===== config.mk =====
export PLATFORM = asap7
export DESIGN_NAME = fetch_stage_flat
export DESIGN_NICKNAME = d
export VERILOG_FILES = /design/src/rtl/mips_pkg.sv /design/src/rtl/fetch_stage_if.sv /design/src/rtl/if_id_reg.sv /design/src/rtl/fetch_stage.sv /design/src/flat_wrapper.sv
export SDC_FILE = /design/constraint.sdc
export NUM_CORES = 1
export LEC_CHECK = 0
export ABC_CLOCK_PERIOD_IN_PS = 710
export BUFFER_PORTS_ARGS = -buffer_cell BUFx2_ASAP7_75t_R
export CORE_MARGIN = 1
export CORE_UTILIZATION = 60
export CORNER = BC
export CTS_CLUSTER_SIZE = 25
export DETAILED_ROUTE_END_ITERATION = 8
export PLACE_DENSITY = 0.89
export SLEW_MARGIN = 20
export SYNTH_ARGS = -nofsm -noshare
export SYNTH_HDL_FRONTEND = slang
export SYNTH_HIERARCHICAL = 1
export SYNTH_MINIMUM_KEEP_SIZE = 0
export SYNTH_SLANG_ARGS = --single-unit

===== constraint.sdc =====
# times in ps, capacitances in fF
create_clock -name Clk -period 710 [get_ports Clk]
set_clock_uncertainty 5 [all_clocks]
set_input_delay 35.5 -clock Clk [delete_from_list [all_inputs] [get_ports Clk]]
set_output_delay 35.5 -clock Clk [all_outputs]
set_load 3 [all_outputs]

===== src/rtl/mips_pkg.sv =====
// Shared MIPS pipeline definitions: opcode constants, fetch FSM states and
// small address helpers used by the fetch stage.
package mips_pkg;

  localparam int DATA_W = 32;

  localparam logic [5:0] OP_RTYPE  = 6'b000000;
  localparam logic [5:0] OP_REGIMM = 6'b000001;
  localparam logic [5:0] OP_J      = 6'b000010;
  localparam logic [5:0] OP_JAL    = 6'b000011;

  localparam logic [DATA_W-1:0] NOP_INSTR = 32'h0000_0000;

  typedef enum logic [1:0] {
    FETCH = 2'd0,
    HOLD  = 2'd1,
    DRAIN = 2'd2
  } fetch_state_t;

  // 32-bit wrap-around increment, no carry out.
  function automatic logic [DATA_W-1:0] pc_inc(input logic [DATA_W-1:0] pc);
    return pc + DATA_W'(4);
  endfunction

  function automatic logic [DATA_W-1:0] word_align(input logic [DATA_W-1:0] addr);
    return addr & ~DATA_W'(3);
  endfunction

endpackage


===== src/rtl/fetch_stage_if.sv =====
// Bus bundle between the fetch stage and its neighbours: instruction memory,
// hazard/redirect control and the IF/ID outputs towards decode.
interface fetch_stage_if;

  logic                         ImemReq;
  logic [mips_pkg::DATA_W-1:0]  ImemAddr;
  logic                         ImemReady;
  logic [mips_pkg::DATA_W-1:0]  ImemRdata;
  logic                         Stall;
  logic                         Redirect;
  logic [mips_pkg::DATA_W-1:0]  RedirectPC;
  logic [mips_pkg::DATA_W-1:0]  IfId_Instr;
  logic [mips_pkg::DATA_W-1:0]  IfId_PCPlus4;
  logic                         IfId_Valid;
  logic [5:0]                   Opcode;
  logic                         Bit17;

  modport master (
    output ImemReq, ImemAddr, IfId_Instr, IfId_PCPlus4, IfId_Valid, Opcode, Bit17,
    input  ImemReady, ImemRdata, Stall, Redirect, RedirectPC
  );

  modport slave (
    input  ImemReq, ImemAddr, IfId_Instr, IfId_PCPlus4, IfId_Valid, Opcode, Bit17,
    output ImemReady, ImemRdata, Stall, Redirect, RedirectPC
  );

endinterface


===== src/rtl/if_id_reg.sv =====
// IF/ID pipeline register: flush inserts a nop bubble, load captures a fetched
// instruction, otherwise the contents are held.
module if_id_reg
  import mips_pkg::*;
(
  input  logic              clk,
  input  logic              rst,
  input  logic              load,
  input  logic              flush,
  input  logic [DATA_W-1:0] instr_p0,
  input  logic [DATA_W-1:0] pc4_p0,
  output logic [DATA_W-1:0] instr_p1,
  output logic [DATA_W-1:0] pc4_p1,
  output logic              vld_p1
);

  // IF -> ID boundary
  always_ff @(posedge clk) begin
    if (rst) begin
      instr_p1 <= NOP_INSTR;
      pc4_p1   <= '0;
      vld_p1   <= 1'b0;
    end else if (flush) begin
      instr_p1 <= NOP_INSTR;
      vld_p1   <= 1'b0;
    end else if (load) begin
      instr_p1 <= instr_p0;
      pc4_p1   <= pc4_p0;
      vld_p1   <= 1'b1;
    end
  end

endmodule


===== src/rtl/fetch_stage.sv =====
// Instruction fetch: PC register, variable-latency memory handshake, stall
// holding buffer and redirect drain, feeding the IF/ID register.
module fetch_stage
  import mips_pkg::*;
#(
  parameter logic [DATA_W-1:0] RESET_PC = 32'h0000_0000
)
(
  input  logic           Clk,
  input  logic           Rst,
  fetch_stage_if.master  bus
);

  fetch_state_t      state;
  logic [DATA_W-1:0] pc;
  logic [DATA_W-1:0] pc_plus4;
  logic [DATA_W-1:0] redirect_pc;
  logic [DATA_W-1:0] buf_instr;
  logic [DATA_W-1:0] buf_pc4;
  logic              req;
  logic              load;
  logic              flush;
  logic [DATA_W-1:0] ld_instr_p0;
  logic [DATA_W-1:0] ld_pc4_p0;
  logic [DATA_W-1:0] instr_p1;
  logic [DATA_W-1:0] pc4_p1;
  logic              vld_p1;

  assign pc_plus4    = pc_inc(pc);
  assign redirect_pc = word_align(bus.RedirectPC);

  // A request is outstanding exactly while FETCH is requesting; the reset
  // cycle is masked so memory never sees a request before PC is defined.
  assign req          = (state == FETCH) && !Rst;
  assign bus.ImemReq  = req;
  assign bus.ImemAddr = pc;

  always_comb begin
    load        = 1'b0;
    flush       = 1'b0;
    ld_instr_p0 = bus.ImemRdata;
    ld_pc4_p0   = pc_plus4;
    if (bus.Redirect) begin
      flush = 1'b1;
    end else begin
      unique case (state)
        FETCH: begin
          if (!bus.Stall) begin
            load  = bus.ImemReady;
            flush = !bus.ImemReady;
          end
        end
        HOLD: begin
          if (!bus.Stall) begin
            load        = 1'b1;
            ld_instr_p0 = buf_instr;
            ld_pc4_p0   = buf_pc4;
          end
        end
        DRAIN: begin
          flush = !bus.Stall;
        end
        default: begin
          flush = 1'b1;
        end
      endcase
    end
  end

  always_ff @(posedge Clk) begin
    if (Rst) begin
      state <= FETCH;
      pc    <= word_align(RESET_PC);
    end else if (bus.Redirect) begin
      pc <= redirect_pc;
      unique case (state)
        FETCH:   state <= bus.ImemReady ? FETCH : DRAIN;
        HOLD:    state <= FETCH;
        // A ready landing with the redirect still retires the killed request.
        DRAIN:   state <= bus.ImemReady ? FETCH : DRAIN;
        default: state <= FETCH;
      endcase
    end else begin
      unique case (state)
        FETCH: begin
          if (bus.ImemReady) begin
            pc <= pc_plus4;
            if (bus.Stall) begin
              state <= HOLD;
            end
          end
        end
        HOLD: begin
          if (!bus.Stall) begin
            state <= FETCH;
          end
        end
        DRAIN: begin
          if (bus.ImemReady) begin
            state <= FETCH;
          end
        end
        default: state <= FETCH;
      endcase
    end
  end

  // Holding buffer data; its validity is implied by state == HOLD.
  always_ff @(posedge Clk) begin
    if ((state == FETCH) && bus.ImemReady && bus.Stall && !bus.Redirect) begin
      buf_instr <= bus.ImemRdata;
      buf_pc4   <= pc_plus4;
    end
  end

  if_id_reg u_if_id (
    .clk      (Clk),
    .rst      (Rst),
    .load     (load),
    .flush    (flush),
    .instr_p0 (ld_instr_p0),
    .pc4_p0   (ld_pc4_p0),
    .instr_p1 (instr_p1),
    .pc4_p1   (pc4_p1),
    .vld_p1   (vld_p1)
  );

  assign bus.IfId_Instr   = instr_p1;
  assign bus.IfId_PCPlus4 = pc4_p1;
  assign bus.IfId_Valid   = vld_p1;
  assign bus.Opcode       = instr_p1[31:26];
  assign bus.Bit17        = instr_p1[16];

endmodule


===== src/flat_wrapper.sv =====
// flat-port wrapper written by rule: the top's interface ports become plain ports
module fetch_stage_flat import mips_pkg::*;
#(
  parameter logic [DATA_W-1:0] RESET_PC = 32'h0000_0000
)
  (Clk, Rst, bus_ImemReq, bus_ImemAddr, bus_IfId_Instr, bus_IfId_PCPlus4, bus_IfId_Valid, bus_Opcode, bus_Bit17, bus_ImemReady, bus_ImemRdata, bus_Stall, bus_Redirect, bus_RedirectPC);
  fetch_stage_if bus_i ();
  input  logic Clk;
  input  logic Rst;
  output wire logic [$bits(bus_i.ImemReq)-1:0] bus_ImemReq;
  output wire logic [$bits(bus_i.ImemAddr)-1:0] bus_ImemAddr;
  output wire logic [$bits(bus_i.IfId_Instr)-1:0] bus_IfId_Instr;
  output wire logic [$bits(bus_i.IfId_PCPlus4)-1:0] bus_IfId_PCPlus4;
  output wire logic [$bits(bus_i.IfId_Valid)-1:0] bus_IfId_Valid;
  output wire logic [$bits(bus_i.Opcode)-1:0] bus_Opcode;
  output wire logic [$bits(bus_i.Bit17)-1:0] bus_Bit17;
  input wire logic [$bits(bus_i.ImemReady)-1:0] bus_ImemReady;
  input wire logic [$bits(bus_i.ImemRdata)-1:0] bus_ImemRdata;
  input wire logic [$bits(bus_i.Stall)-1:0] bus_Stall;
  input wire logic [$bits(bus_i.Redirect)-1:0] bus_Redirect;
  input wire logic [$bits(bus_i.RedirectPC)-1:0] bus_RedirectPC;
  assign bus_ImemReq = bus_i.ImemReq;
  assign bus_ImemAddr = bus_i.ImemAddr;
  assign bus_IfId_Instr = bus_i.IfId_Instr;
  assign bus_IfId_PCPlus4 = bus_i.IfId_PCPlus4;
  assign bus_IfId_Valid = bus_i.IfId_Valid;
  assign bus_Opcode = bus_i.Opcode;
  assign bus_Bit17 = bus_i.Bit17;
  assign bus_i.ImemReady = bus_ImemReady;
  assign bus_i.ImemRdata = bus_ImemRdata;
  assign bus_i.Stall = bus_Stall;
  assign bus_i.Redirect = bus_Redirect;
  assign bus_i.RedirectPC = bus_RedirectPC;
  fetch_stage #(.RESET_PC(RESET_PC)) u_core (.Clk(Clk), .Rst(Rst), .bus(bus_i));
endmodule

Word level (Yosys, flattened, before mapping)

Cells that the tools add are included.

Output and inout bits: 105
Input port bits: 69
Word-level logic and storage cells: 58
Register bits after elaboration: 163

Reductions and logical operators: 18
Eq/ne operators: 6
Bitwise gates (word level): 1
Multiplexer cells: 24
Add/subtract/negate cells: 1

Operator list:

| cell                                                | count |
|---|---|
| two-way mux 32 bit                                  | 9 |
| adder 32 x 3 -> 32 bit, second input constant       | 1 |
| two-way mux 2 bit                                   | 7 |
| != test 3 bit, second input constant                | 4 |
| one-hot mux 2 bit (3 select lines)                  | 1 |
| AND reduction 2 bit                                 | 3 |
| OR reduction 2 bit                                  | 3 |
| two-way mux 1 bit                                   | 5 |
| logical AND 1 bit                                   | 4 |
| logical NOT 1 bit                                   | 4 |
| AND reduction 4 bit                                 | 1 |
| nonzero test 2 bit                                  | 2 |
| one-hot mux 1 bit (3 select lines)                  | 1 |
| equality test 2 x 1 -> 1 bit, second input constant | 1 |
| equality test 2 bit, second input constant          | 1 |
| logical NOT 2 bit                                   | 1 |
| one-hot mux 1 bit (2 select lines)                  | 1 |
| inverter 1 bit                                      | 1 |

Logic depth before layout (Yosys ltp)

Gate-level depths: netlist of the first run.

Depth after elaboration: 6
Gate-level depth with buffers: 11

By module

The synthesis of the first run kept the hierarchy.

Modules (own cells, without submodules):

| module      | cells each | seq. area each (um^2) | times used | area an instance (um^2) |
|---|---|---|---|---|
| fetch_stage | 663        | 27.410                | 1          | 79.330 |
| if_id_reg   | 286        | 18.954                | 1          | 37.893 |

Worst setup path before layout of the first run

No wires, ideal clock.

Kind: register to register
Start: register u_core.pc[2], in the netlist u_core/bus.ImemAddr[2]
End: register u_core.u_if_id.pc4_p1[23]
Setup time: 10.1 ps
Cell stages (with the launch flop): 11
Data arrival time: 256.6 ps
Setup slack: 438.3 ps
Period minus slack after synthesis: 271.7 ps
Path through: DFFHQNx1 BUFx6f OR5x1 BUFx6f OR4x1 BUFx6f OR4x2 XNOR2x1 AO21x1 OR3x1 OA211x2

Word-level cells in the longest chain between the ends: 4

RTL lines:

| item                       | RTL line          | RTL |
|---|---|---|
| start, declared            | fetch_stage.sv:15 | `logic [DATA_W-1:0] pc;` |
| start signal, assigned     | fetch_stage.sv:73 | `pc <= word_align(RESET_PC);` |
| start signal, assigned     | fetch_stage.sv:75 | `pc <= redirect_pc;` |
| start signal, assigned     | fetch_stage.sv:87 | `pc <= pc_plus4;` |
| adder 32 x 3 -> 32 bit (*) | mips_pkg.sv:22    | `return pc + DATA_W'(4);` |
| two-way mux 32 bit         | fetch_stage.sv:54 | `if (!bus.Stall) begin` |
| two-way mux 32 bit         | fetch_stage.sv:46 | `unique case (state)` |
| two-way mux 32 bit (*)     | fetch_stage.sv:43 | `if (bus.Redirect) begin` |
| net u_core.ld_pc4_p0[23]   | fetch_stage.sv:24 | `logic [DATA_W-1:0] ld_pc4_p0;` |
| end signal, assigned       | if_id_reg.sv:28   | `pc4_p1 <= pc4_p0;` |
| end, declared              | if_id_reg.sv:13   | `output logic [DATA_W-1:0] pc4_p1,` |

Mark *: on every way through the listed nets, which the timed path passes. The rest lies on a longest branch.
A chain may end at the register's enable or synchronous reset.

Worst setup path in the final report of the first run

Start: input bus_Redirect
End: register u_core.u_if_id.pc4_p1[16]

RTL lines:

| item                                 | RTL line           | RTL |
|---|---|---|
| start, declared                      | flat_wrapper.sv:20 | `input wire logic [$bits(bus_i.Redirect)-1:0] bus_Redirect;` |
| two-way mux 1 bit                    | fetch_stage.sv:43  |  |
| net u_core.load                      | fetch_stage.sv:21  | `logic load;` |
| AND reduction 2 bit (no source line) | -                  |  |

The timed path passes the listed nets, and every way through them passes these cells.

==> impl_metrics.tcl, run 1 <==
set metrics [dict create \
    port_buffers 169 \
    violations "slew limit" \
    min_period_over_period_pct 55.91 \
    clk_latency_ps 64 \
    rsz0062_at_grt "false" \
    grt_usage_pct 11.57 \
    ff2ff_path_depth 4 \
    nNetsFinal 1237 \
    die_x_um 15.98 \
    multi_input_area_sq_um 58.76 \
    num_antenna_cells 0 \
    wl_um 2482 \
    cp.required_ps 761 \
    relSlewSlack_pct -13.52 \
    synth_cell_types 37 \
    placed_area_sq_um 125.4 \
    synth_area_per_cell_sq_um 0.1235 \
    io_pins 174 \
    cts_tree "done" \
    synth-compound-area-share_pct 23.63 \
    pre_cts_ws_ps 241.4 \
    route.detailed.drc 0 \
    hpwl_um 1569 \
    clock_path_buffers 2 \
    finalWeightedCongestion 0.5665 \
    crit_path_end_kind "flip-flop" \
    synth-xor-area-share_pct 2.886 \
    die_height_um 15.98 \
    synth-seq-cells 159 \
    fill_cells 893 \
    stdcell_area_sq_um 139.3 \
    grt_max_degree 121 \
    grt_pass1_wl_um 3939 \
    setup_tns_ps 0 \
    worst_pin_slew_ps 363.3 \
    viasPerCell 7.056 \
    cts_root_buf "BUFx4" \
    start_kind "input pin" \
    path_clk_slew_ps 13 \
    fin_util_pct 72.63 \
    synth_top_flop_cell "DFFHQNx1" \
    drtIter0Drc 246 \
    dr_wl_m4_um 291 \
    hold_violations 0 \
    syn_inst 949 \
    period_minus_slack_ps 397.0 \
    status "finished, violations left" \
    cp_max_fo 97 \
    grt_pass1_vias 8301 \
    die-area_sq_um 255.3 \
    numCtsBuffers 17 \
    ir_drop_mv 2.120 \
    post_drt_wl_per_cell_um 1.935 \
    async_flop_share_pct 0 \
    final-max-slew-violation-count 64 \
    syn_area_sq_um 117.2 \
    start_util_pct 61.10 \
    hp-class "in -> reg" \
    fmax_mhz 2519 \
    m2_length_um 898 \
    dr.pass1.iters 4 \
    path_class "in -> reg" \
    drive_gt1_share_pct 39.54 \
    m3_length_um 1214 \
    yosysWarnings 34 \
    maxCapViolCount 0 \
    synth_comb_area_leader "compound AO/OA/AOI/OAI gates" \
    synthSimpleGateAreaFrac_pct 23.47 \
    synth-seq-area-share_pct 39.55 \
    powerDensity_mw_per_mm2 6595 \
    hold_path_depth 4 \
    synthToLayoutAreaGrowth_pct 18.87 \
    worst_slack_ps 313.0 \
    clock_sinks 159 \
    finalSetupViolCount 0 \
    arrival_ps 448 \
    power.static_leakage_nw 84.84 \
    htreeDepth 4 \
    vias 9053 \
    ant_nets 0 \
    core_area_sq_um 191.8 \
    gr-total-overflow 0 \
    synthAdderAreaFrac_pct 0 \
    placementRows 51 \
    seqCellArea_sq_um 46.36 \
]
routing by layer:
layer / GRT usage, % / part of all wire, % / vias to the layer above
M1: - / - / 3601
M2: 25.41 / 36 / 4712
M3: 23.32 / 49 / 636
M4: 4.627 / 12 / 104
M5: 3.029 / 3.1 / 0
M6: 0 / 0 / 0
M7: 0 / 0 / -
final timing paths:
path	slack (ps)	start	end
max	313	bus_Redirect	u_core/u_if_id/pc4_p1[16]
min	3	bus_RedirectPC[18]	u_core/bus.ImemAddr[18]
max reg2reg	348	u_core/state[1]	u_core/buf_pc4[30]
min reg2reg	42	u_core/buf_pc4[3]	u_core/buf_pc4[3]
layout by cell type (no fill, tap or decap), types with 4 or more instances in the layout:
| master | count |
|---|---|
| TIELOx1 | 4 |
| DFFHQNx1 | 159 |
| OA211x2 | 75 |
| NOR2x1 | 128 |
| OR5x1 | 4 |
| OR4x1 | 16 |
| AND4x1 | 4 |
| INVx1 | 107 |
| BUFx2 | 281 |
| OR3x1 | 55 |
| OA21x2 | 23 |
| NOR3x1 | 5 |
| OR2x2 | 10 |
| INVx6 | 4 |
| OAI21x1 | 6 |
| AO32x1 | 7 |
| XNOR2x2 | 19 |
| AND3x1 | 9 |
| BUFx10 | 16 |
| NAND2x1 | 48 |
| AND2x2 | 13 |
| INVx5 | 4 |
| AO21x1 | 152 |
power breakdown:
part           total [W]  internal (W)  leakage [nW]  switching, W
clock           0.000334      0.000186          5.12      0.000148
combinational   0.000161     0.0000884          54.2     0.0000722
sequential      0.000424      0.000392          25.6     0.0000325
total           0.000919      0.000666          84.8      0.000253
per-stage QoR:
step	total power, W	hold slack, ps	instances
final	0.0009190	3.083	1283
after global routing	0.0009372	0.8248	1283
after CTS	0.0009174	0.1913	1279
after detailed placement	0.0005776	41.54	1139
after global placement	0.0005751	40.94	1139
after floorplan	0.0005540	33.47	952
critical path, cell delays in order:
cell	delay, ps
BUFx2	51
INVx1	95
AND4x1	37
INVx4	33
NOR2x1	105
OA211x2	51
state kept, by name (all words and copies together), names as in the netlist:
| register | flops |
|---|---|
| u_core/buf_pc4 | 30 |
| u_core/u_if_id/instr_p1 | 32 |
| u_core/state | 2 |
| u_core/u_if_id/vld_p1 | 1 |
| u_core/bus.ImemAddr | 30 |
| u_core/u_if_id/pc4_p1 | 32 |
| u_core/buf_instr | 32 |
synth_stat cells (6+ instances only):
library cell	n	area, sq um
BUFx6f	7	1.021
INVx1	107	4.680
OR2x2	10	0.8748
XNOR2x2	19	3.047
OR3x1	56	4.899
OA211x2	75	8.748
BUFx2	61	4.447
AO32x1	7	0.8165
NAND2x1	48	4.199
NOR2x1	128	11.20
BUFx3	10	0.8748
AO21x1	152	13.30
DFFHQNx1	159	46.36
OAI21x1	6	0.6998
AND3x1	10	0.8748
AND2x2	13	1.137
OA21x2	23	2.347
OR4x1	16	1.633
layout make-up:
class / count / share of cell area (%)
repair buffers: 282 / 14.76
well taps: 102 / 2.135
tie cells: 4 / 0.1256
flip-flops and latches: 159 / 33.27
clock inverters: 11 / 0.9626
multi-input cells: 596 / 42.17
inverters: 108 / 3.422
clock buffers: 21 / 3.150
kinds of logic after synthesis:
| logic type | Yosys count |
|---|---|
| other | 1 |
| buffers and inverters | 193 |
| AND/OR/NAND/NOR | 302 |
| XOR/XNOR | 21 |
| flip-flops | 159 |
| AO/OA/AOI/OAI | 273 |
what timing repair did:
action                                 4_1_cts  5_1_grt
setup buffers                                0        0
endpoints found under the hold margin       66        4
gates resized for setup                      0        0
hold buffers                               108        4
Note: power is estimated with default switching activity, not from simulation.
==> run 2, diff against run 1 <==
ABC_AREA = 1   (was unset)
ABC_CLOCK_PERIOD_IN_PS = 320   (was 710)
CORE_UTILIZATION = 52   (was 60)
PLACE_DENSITY = 0.82   (was 0.89)
clock period = 320 ps   (was 710 ps; I/O delays follow)
==> impl_metrics.tcl, run 2 <==
set metrics [dict create \
    arrival_ps 312 \
    yosysWarnings 34 \
    synth-seq-cells 159 \
    num_antenna_cells 0 \
    hold_violations 0 \
    clk_latency_ps 65 \
    switching_share_pct 29.27 \
    hp-class "in -> reg" \
    drtIter0Drc 171 \
    combPwrFrac_pct 18.7 \
    path_class "reg -> reg" \
    fmax_mhz 3716 \
    die_x_um 18.03 \
    p_clk_share_pct 38.7 \
    min_period_over_period_pct 84.10 \
    worst_pin_slew_ps 138.4 \
    ir_drop_mv 7.013 \
    gr-total-overflow 0 \
    p_sw_w 0.0006221 \
    synth_cell_types 31 \
    post_drt_wl_per_cell_um 1.898 \
    synth_most_common_cell "DFFHQNx1" \
    io_pins 174 \
    core_area_sq_um 254.6 \
    synth_top_area_cell "DFFHQNx1" \
    port_buffers 169 \
    syn_area_sq_um 133.7 \
    grt_pass1_vias 9854 \
    placementRows 59 \
    drive_gt1_share_pct 41.35 \
    numCtsBuffers 17 \
    dr.pass1.iters 3 \
    finalWeightedCongestion 0.5314 \
    grt_max_degree 57 \
    pre_cts_ws_ps 55.08 \
    powerDensity_mw_per_mm2 12580 \
    synth_area_per_cell_sq_um 0.1227 \
    cts_root_buf "BUFx4" \
    die_height_um 18.03 \
    rsz0062_at_grt "false" \
    relSlewSlack_pct 56.74 \
    status "finished clean" \
    ctsResizeCount 0 \
    final-max-slew-violation-count 0 \
    die-area_sq_um 325.2 \
    path_clk_slew_ps 13 \
    clock_sinks 159 \
    final_common_cell "BUFx2" \
    synthToLayoutAreaGrowth_pct 26.37 \
    maxCapViolCount 0 \
    hpwl_um 1903 \
    cp_max_fo 27 \
    m3_length_um 1568 \
    clock_path_buffers 2 \
    grt_usage_pct 11.04 \
    synth-seq-area-share_pct 34.68 \
    async_flop_share_pct 0 \
    vias 10500 \
    viasPerCell 6.638 \
    wl_um 3000 \
    synth_common_cells "159 x DFFHQNx1, 142 x INVx1, 100 x NOR2x1" \
    htreeDepth 4 \
    dr_wl_m4_um 302 \
    m2_length_um 1064 \
    syn_inst 1090 \
    top_regs "u_core/buf_instr (32), u_core/u_if_id/instr_p1 (32), u_core/u_if_id/pc4_p1 (32)" \
    nNetsFinal 1519 \
    fill_cells 1172 \
    mostFrequentLayoutCells "408 x BUFx2, 159 x DFFHQNx1, 142 x INVx1" \
    crit_path_end_kind "flip-flop" \
    ant_nets 0 \
    post-cts-setup-buffers 0 \
    p_seq_share_pct 42.6 \
    cp.required_ps 363 \
    cts_tree "done" \
    yosys.area.top_type_share_pct 34.68 \
    synth_top_flop_cell "DFFHQNx1" \
    power.static_leakage_nw 103.8 \
    start_kind "flip-flop" \
    setup_tns_ps 0 \
    hold_ws_ps 2.764 \
    worst_slack_ps 50.89 \
    internal-power_w 0.001503 \
    route.detailed.drc 0 \
    synth.area.top_cells "DFFHQNx1 35%, AOI21x1 6.6%, NOR2x1 6.5%, AO21x1 5.7%, OAI21x1 5.7%" \
    finalSetupViolCount 0 \
    period_minus_slack_ps 269.1 \
    grt_pass1_wl_um 4729 \
    start_util_pct 52.51 \
]
run 2: cell types whose count changed after synthesis, moves of 28 or more:
cell,before,now
AND2x2,13,52
AND3x1,10,82
AO21x1,152,87
AOI21x1,3,76
INVx1,107,142
NAND3x1,2,41
NOR2x1,128,100
OA211x2,75,2
OA21x2,23,57
OAI21x1,6,65
OR3x1,56,0
run 2: critical path, cell delays in order, from the launching register on:
cell and delay [ps]:
DFFHQNx1 49, INVx1 18, AND2x4 19, AND2x4 25, INVx2 45, BUFx6f 32, OAI21x1 14, OAI21x1 9
NAND3x1 10, AOI21x1 11
run 2: final cells by class:
class                   instances  area (sq um)  share of cell area (%)
multi-input cells             696         73.25                   43.36
clock inverters                12         3.120                   1.847
repair buffers                423         31.29                   18.52
flip-flops and latches        159         46.36                   27.44
inverters                     149         6.634                   3.926
tie cells                       4        0.1750                  0.1036
well taps                     118         3.441                   2.037
clock buffers                  20         4.680                   2.770
run 2: power groups by stage:
stage	clock (W)	combinational, W	sequential, W
2_1_floorplan	0	0.000288	0.000925
3_3_place_gp	0	0.000327	0.000928
3_5_place_dp	0	0.000329	0.000929
4_1_cts	0.000822	0.000388	0.000905
5_1_grt	0.000849	0.000415	0.000908
6_report	0.000822	0.000398	0.000905
run 2: final timing paths:
kind                                    startpoint                        end  slack (ps)  cells after the start
worst max register to register     u_core/state[0]  u_core/u_if_id/pc4_p1[29]          51                      9
worst min register to register  u_core/buf_pc4[20]         u_core/buf_pc4[20]          32                      1
worst max-delay path               u_core/state[0]  u_core/u_if_id/pc4_p1[29]          51                      9
worst min-delay path                  bus_Redirect         u_core/buf_pc4[30]           3                      4
run 2: timing repair:
item | CTS | global route
hold endpoints to repair | 113 | 20
hold buffers | 219 | 20
endpoints found under the setup margin | 0 | 0
run 2: kinds of logic after synthesis:
group                     synth area share [%]
xor gates and xnor gates                 1.701
buffers and inverters                    10.50
other                                  0.03272
DFF                                      34.68
and+or+nand+nor                          27.22
AOI/OAI and AO/OA                        25.87
run 2: stage by stage:
stage / power, W / cells / utilization, % / area, sq um
floorplan: 0.001213 / 1093 / - / 133.8
global placement: 0.001255 / 1310 / 56.45 / 143.7
detailed placement: 0.001258 / 1310 / 56.45 / 143.7
CTS: 0.002116 / 1561 / 65.78 / 167.5
global route: 0.002172 / 1581 / 66.35 / 169.0
finish: 0.002125 / 1581 / 66.35 / 169.0
run 2: per-layer routing:
metal  vias to the layer above  share of wire, %  GRT usage (%)
M1                        4238                 -              -
M2                        5594                35          24.33
M3                         589                52          23.60
M4                          74                10          3.396
M5                           0               2.2          2.229
M6                           0                 0              0
M7                           -                 0              0
==> run 3, diff against run 2 <==
ABC_CLOCK_PERIOD_IN_PS = 245   (was 320)
clock period = 245 ps   (was 320 ps; I/O delays follow)
==> impl_metrics.tcl, run 3 (synthesis results as in run 2) <==
set metrics [dict create \
    clk_latency_ps 63 \
    path_clk_slew_ps 14 \
    internal-power_w 0.001984 \
    die-area_sq_um 325.2 \
    dr.pass1.iters 4 \
    min_period_over_period_pct 93.61 \
    route.detailed.drc 0 \
    period_minus_slack_ps 229.4 \
    hpwl_um 1952 \
    top_layer "M5" \
    hold_violations 0 \
    rsz0062_at_grt "false" \
    ff2ff_path_depth 8 \
    io_pins 174 \
    hp-class "in -> reg" \
    combPwrFrac_pct 19.0 \
    htreeDepth 4 \
    start_util_pct 52.51 \
    stdcell_area_sq_um 168.8 \
    setup_tns_ps 0 \
    port_buffers 169 \
    die_x_um 18.03 \
    synthToLayoutAreaGrowth_pct 26.25 \
    final-max-slew-violation-count 0 \
    fin_util_pct 66.29 \
    finalWeightedCongestion 0.5455 \
    crit_chain "NOR2x2 -> NAND2x2 -> NOR2x2 -> NAND2x2 -> XOR2x1 -> OA21x2 -> NAND3x1 -> AOI21x1" \
    path_delay_family "simple AND/OR/NAND/NOR gates" \
    p_sw_w 0.0007868 \
    num_antenna_cells 0 \
    post-cts-setup-buffers 0 \
    drive_gt1_share_pct 41.31 \
    ir_drop_mv 9.027 \
    cts_hold_buf 222 \
    cp-startpoint "u_core/bus.ImemAddr[3]" \
    status "finished clean" \
    switching_share_pct 28.39 \
    ctsResizeCount 0 \
    ant_nets 0 \
    grt_pass1_wl_um 4687 \
    cts_tree "done" \
    cp_num_buf_inv 0 \
    grt_usage_pct 10.95 \
    power.static_leakage_nw 105.2 \
    hold_ws_ps 1.430 \
    post_drt_wl_per_cell_um 1.868 \
    m2_length_um 1058 \
    r2r_start "u_core/bus.ImemAddr[3]" \
    gr-total-overflow 0 \
    m3_length_um 1520 \
    start_kind "flip-flop" \
    wl_um 2952 \
    crit_path_end_kind "flip-flop" \
    die_height_um 18.03 \
    fmax_mhz 4360 \
    worst_pin_slew_ps 116.5 \
    numCtsBuffers 17 \
    nNetsFinal 1518 \
    cp_max_fo 5 \
    path_class "reg -> reg" \
    grt_max_degree 65 \
    finalSetupViolCount 0 \
    drtIter0Drc 118 \
    reg2reg_to "u_core/u_if_id/pc4_p1[14]" \
    crit_path_max_incr_delay_ps 50 \
    cp.depth 8 \
    clock_path_buffers 2 \
    p_clk_share_pct 38.4 \
    crit_slowest_cell "DFFHQNx1" \
    p_seq_share_pct 42.6 \
    final_common_cell "BUFx2" \
    cp.required_ps 287 \
    r2r_slack_ps 16 \
    placed_area_sq_um 145.4 \
    powerDensity_mw_per_mm2 16420 \
    mostFrequentLayoutCells "391 x BUFx2, 159 x DFFHQNx1, 142 x INVx1" \
    core_area_sq_um 254.6 \
    top_regs "u_core/buf_instr (32), u_core/u_if_id/instr_p1 (32), u_core/u_if_id/pc4_p1 (32)" \
    grt_pass1_vias 9745 \
    dr_wl_m4_um 311 \
    cts_root_buf "BUFx4" \
    viasPerCell 6.625 \
    placementRows 59 \
    relSlewSlack_pct 63.58 \
    holdCritStartpoint "Rst" \
    clock_sinks 159 \
    vias 10470 \
    maxCapViolCount 0 \
    arrival_ps 272 \
    crit_path_end "u_core/u_if_id/pc4_p1[14]" \
]
[run 3: routing by layer]
metal	global-route usage, %	up-vias
M1	-	4236
M2	23.93	5483
M3	23.89	661
M4	3.264	87
M5	1.880	0
M6	0	0
M7	0	-
[run 3: worst register-to-register path, stage by stage (launching register included)]
cell,delay [ps]
DFFHQNx1,50
NOR2x2,24
NAND2x2,26
NOR2x2,23
NAND2x2,22
XOR2x1,24
OA21x2,22
NAND3x1,9
AOI21x1,11
[run 3: worst min path at each step]
stage | slack, ps | depth (start not counted) | endpoint
finish | 1 | 5 | u_core/u_if_id/instr_p1[29]
global route | 0.7 | 6 | u_core/buf_instr[10]
CTS | 0.7 | 6 | u_core/buf_instr[9]
detailed placement | 25 | 3 | u_core/bus.ImemAddr[19]
global placement | 24 | 3 | u_core/bus.ImemAddr[25]
floorplan | 11 | 2 | u_core/bus.ImemAddr[11]
[run 3: area by class of cell]
type | count | area (sq um)
Inverter | 149 | 6.634
Clock inverter | 11 | 2.274
Sequential cell | 159 | 46.36
Fill cell | 1233 | 85.83
Timing Repair Buffer | 422 | 31.74
Multi-Input combinational cell | 696 | 73.25
Tie cell | 4 | 0.1750
Tap cell | 118 | 3.441
Clock buffer | 21 | 4.913
[run 3: power by group through the flow]
stage | logic [W] | registers (W) | clock network [W]
after CTS | 0.000519 | 0.00118 | 0.00107
after detailed placement | 0.000441 | 0.00121 | 0
after global placement | 0.000438 | 0.00121 | 0
after global routing | 0.000546 | 0.00118 | 0.00110
after floorplan | 0.000377 | 0.00121 | 0
final | 0.000525 | 0.00118 | 0.00106
[run 3: stage by stage]
stage          power [W]  cells  setup slack [ps]
2_1_floorplan   0.001584   1093             31.40
3_3_place_gp    0.001648   1326             23.48
3_5_place_dp    0.001653   1326             21.61
4_1_cts         0.002769   1580             18.35
5_1_grt         0.002830   1580             10.06
6_report        0.002771   1580             15.64
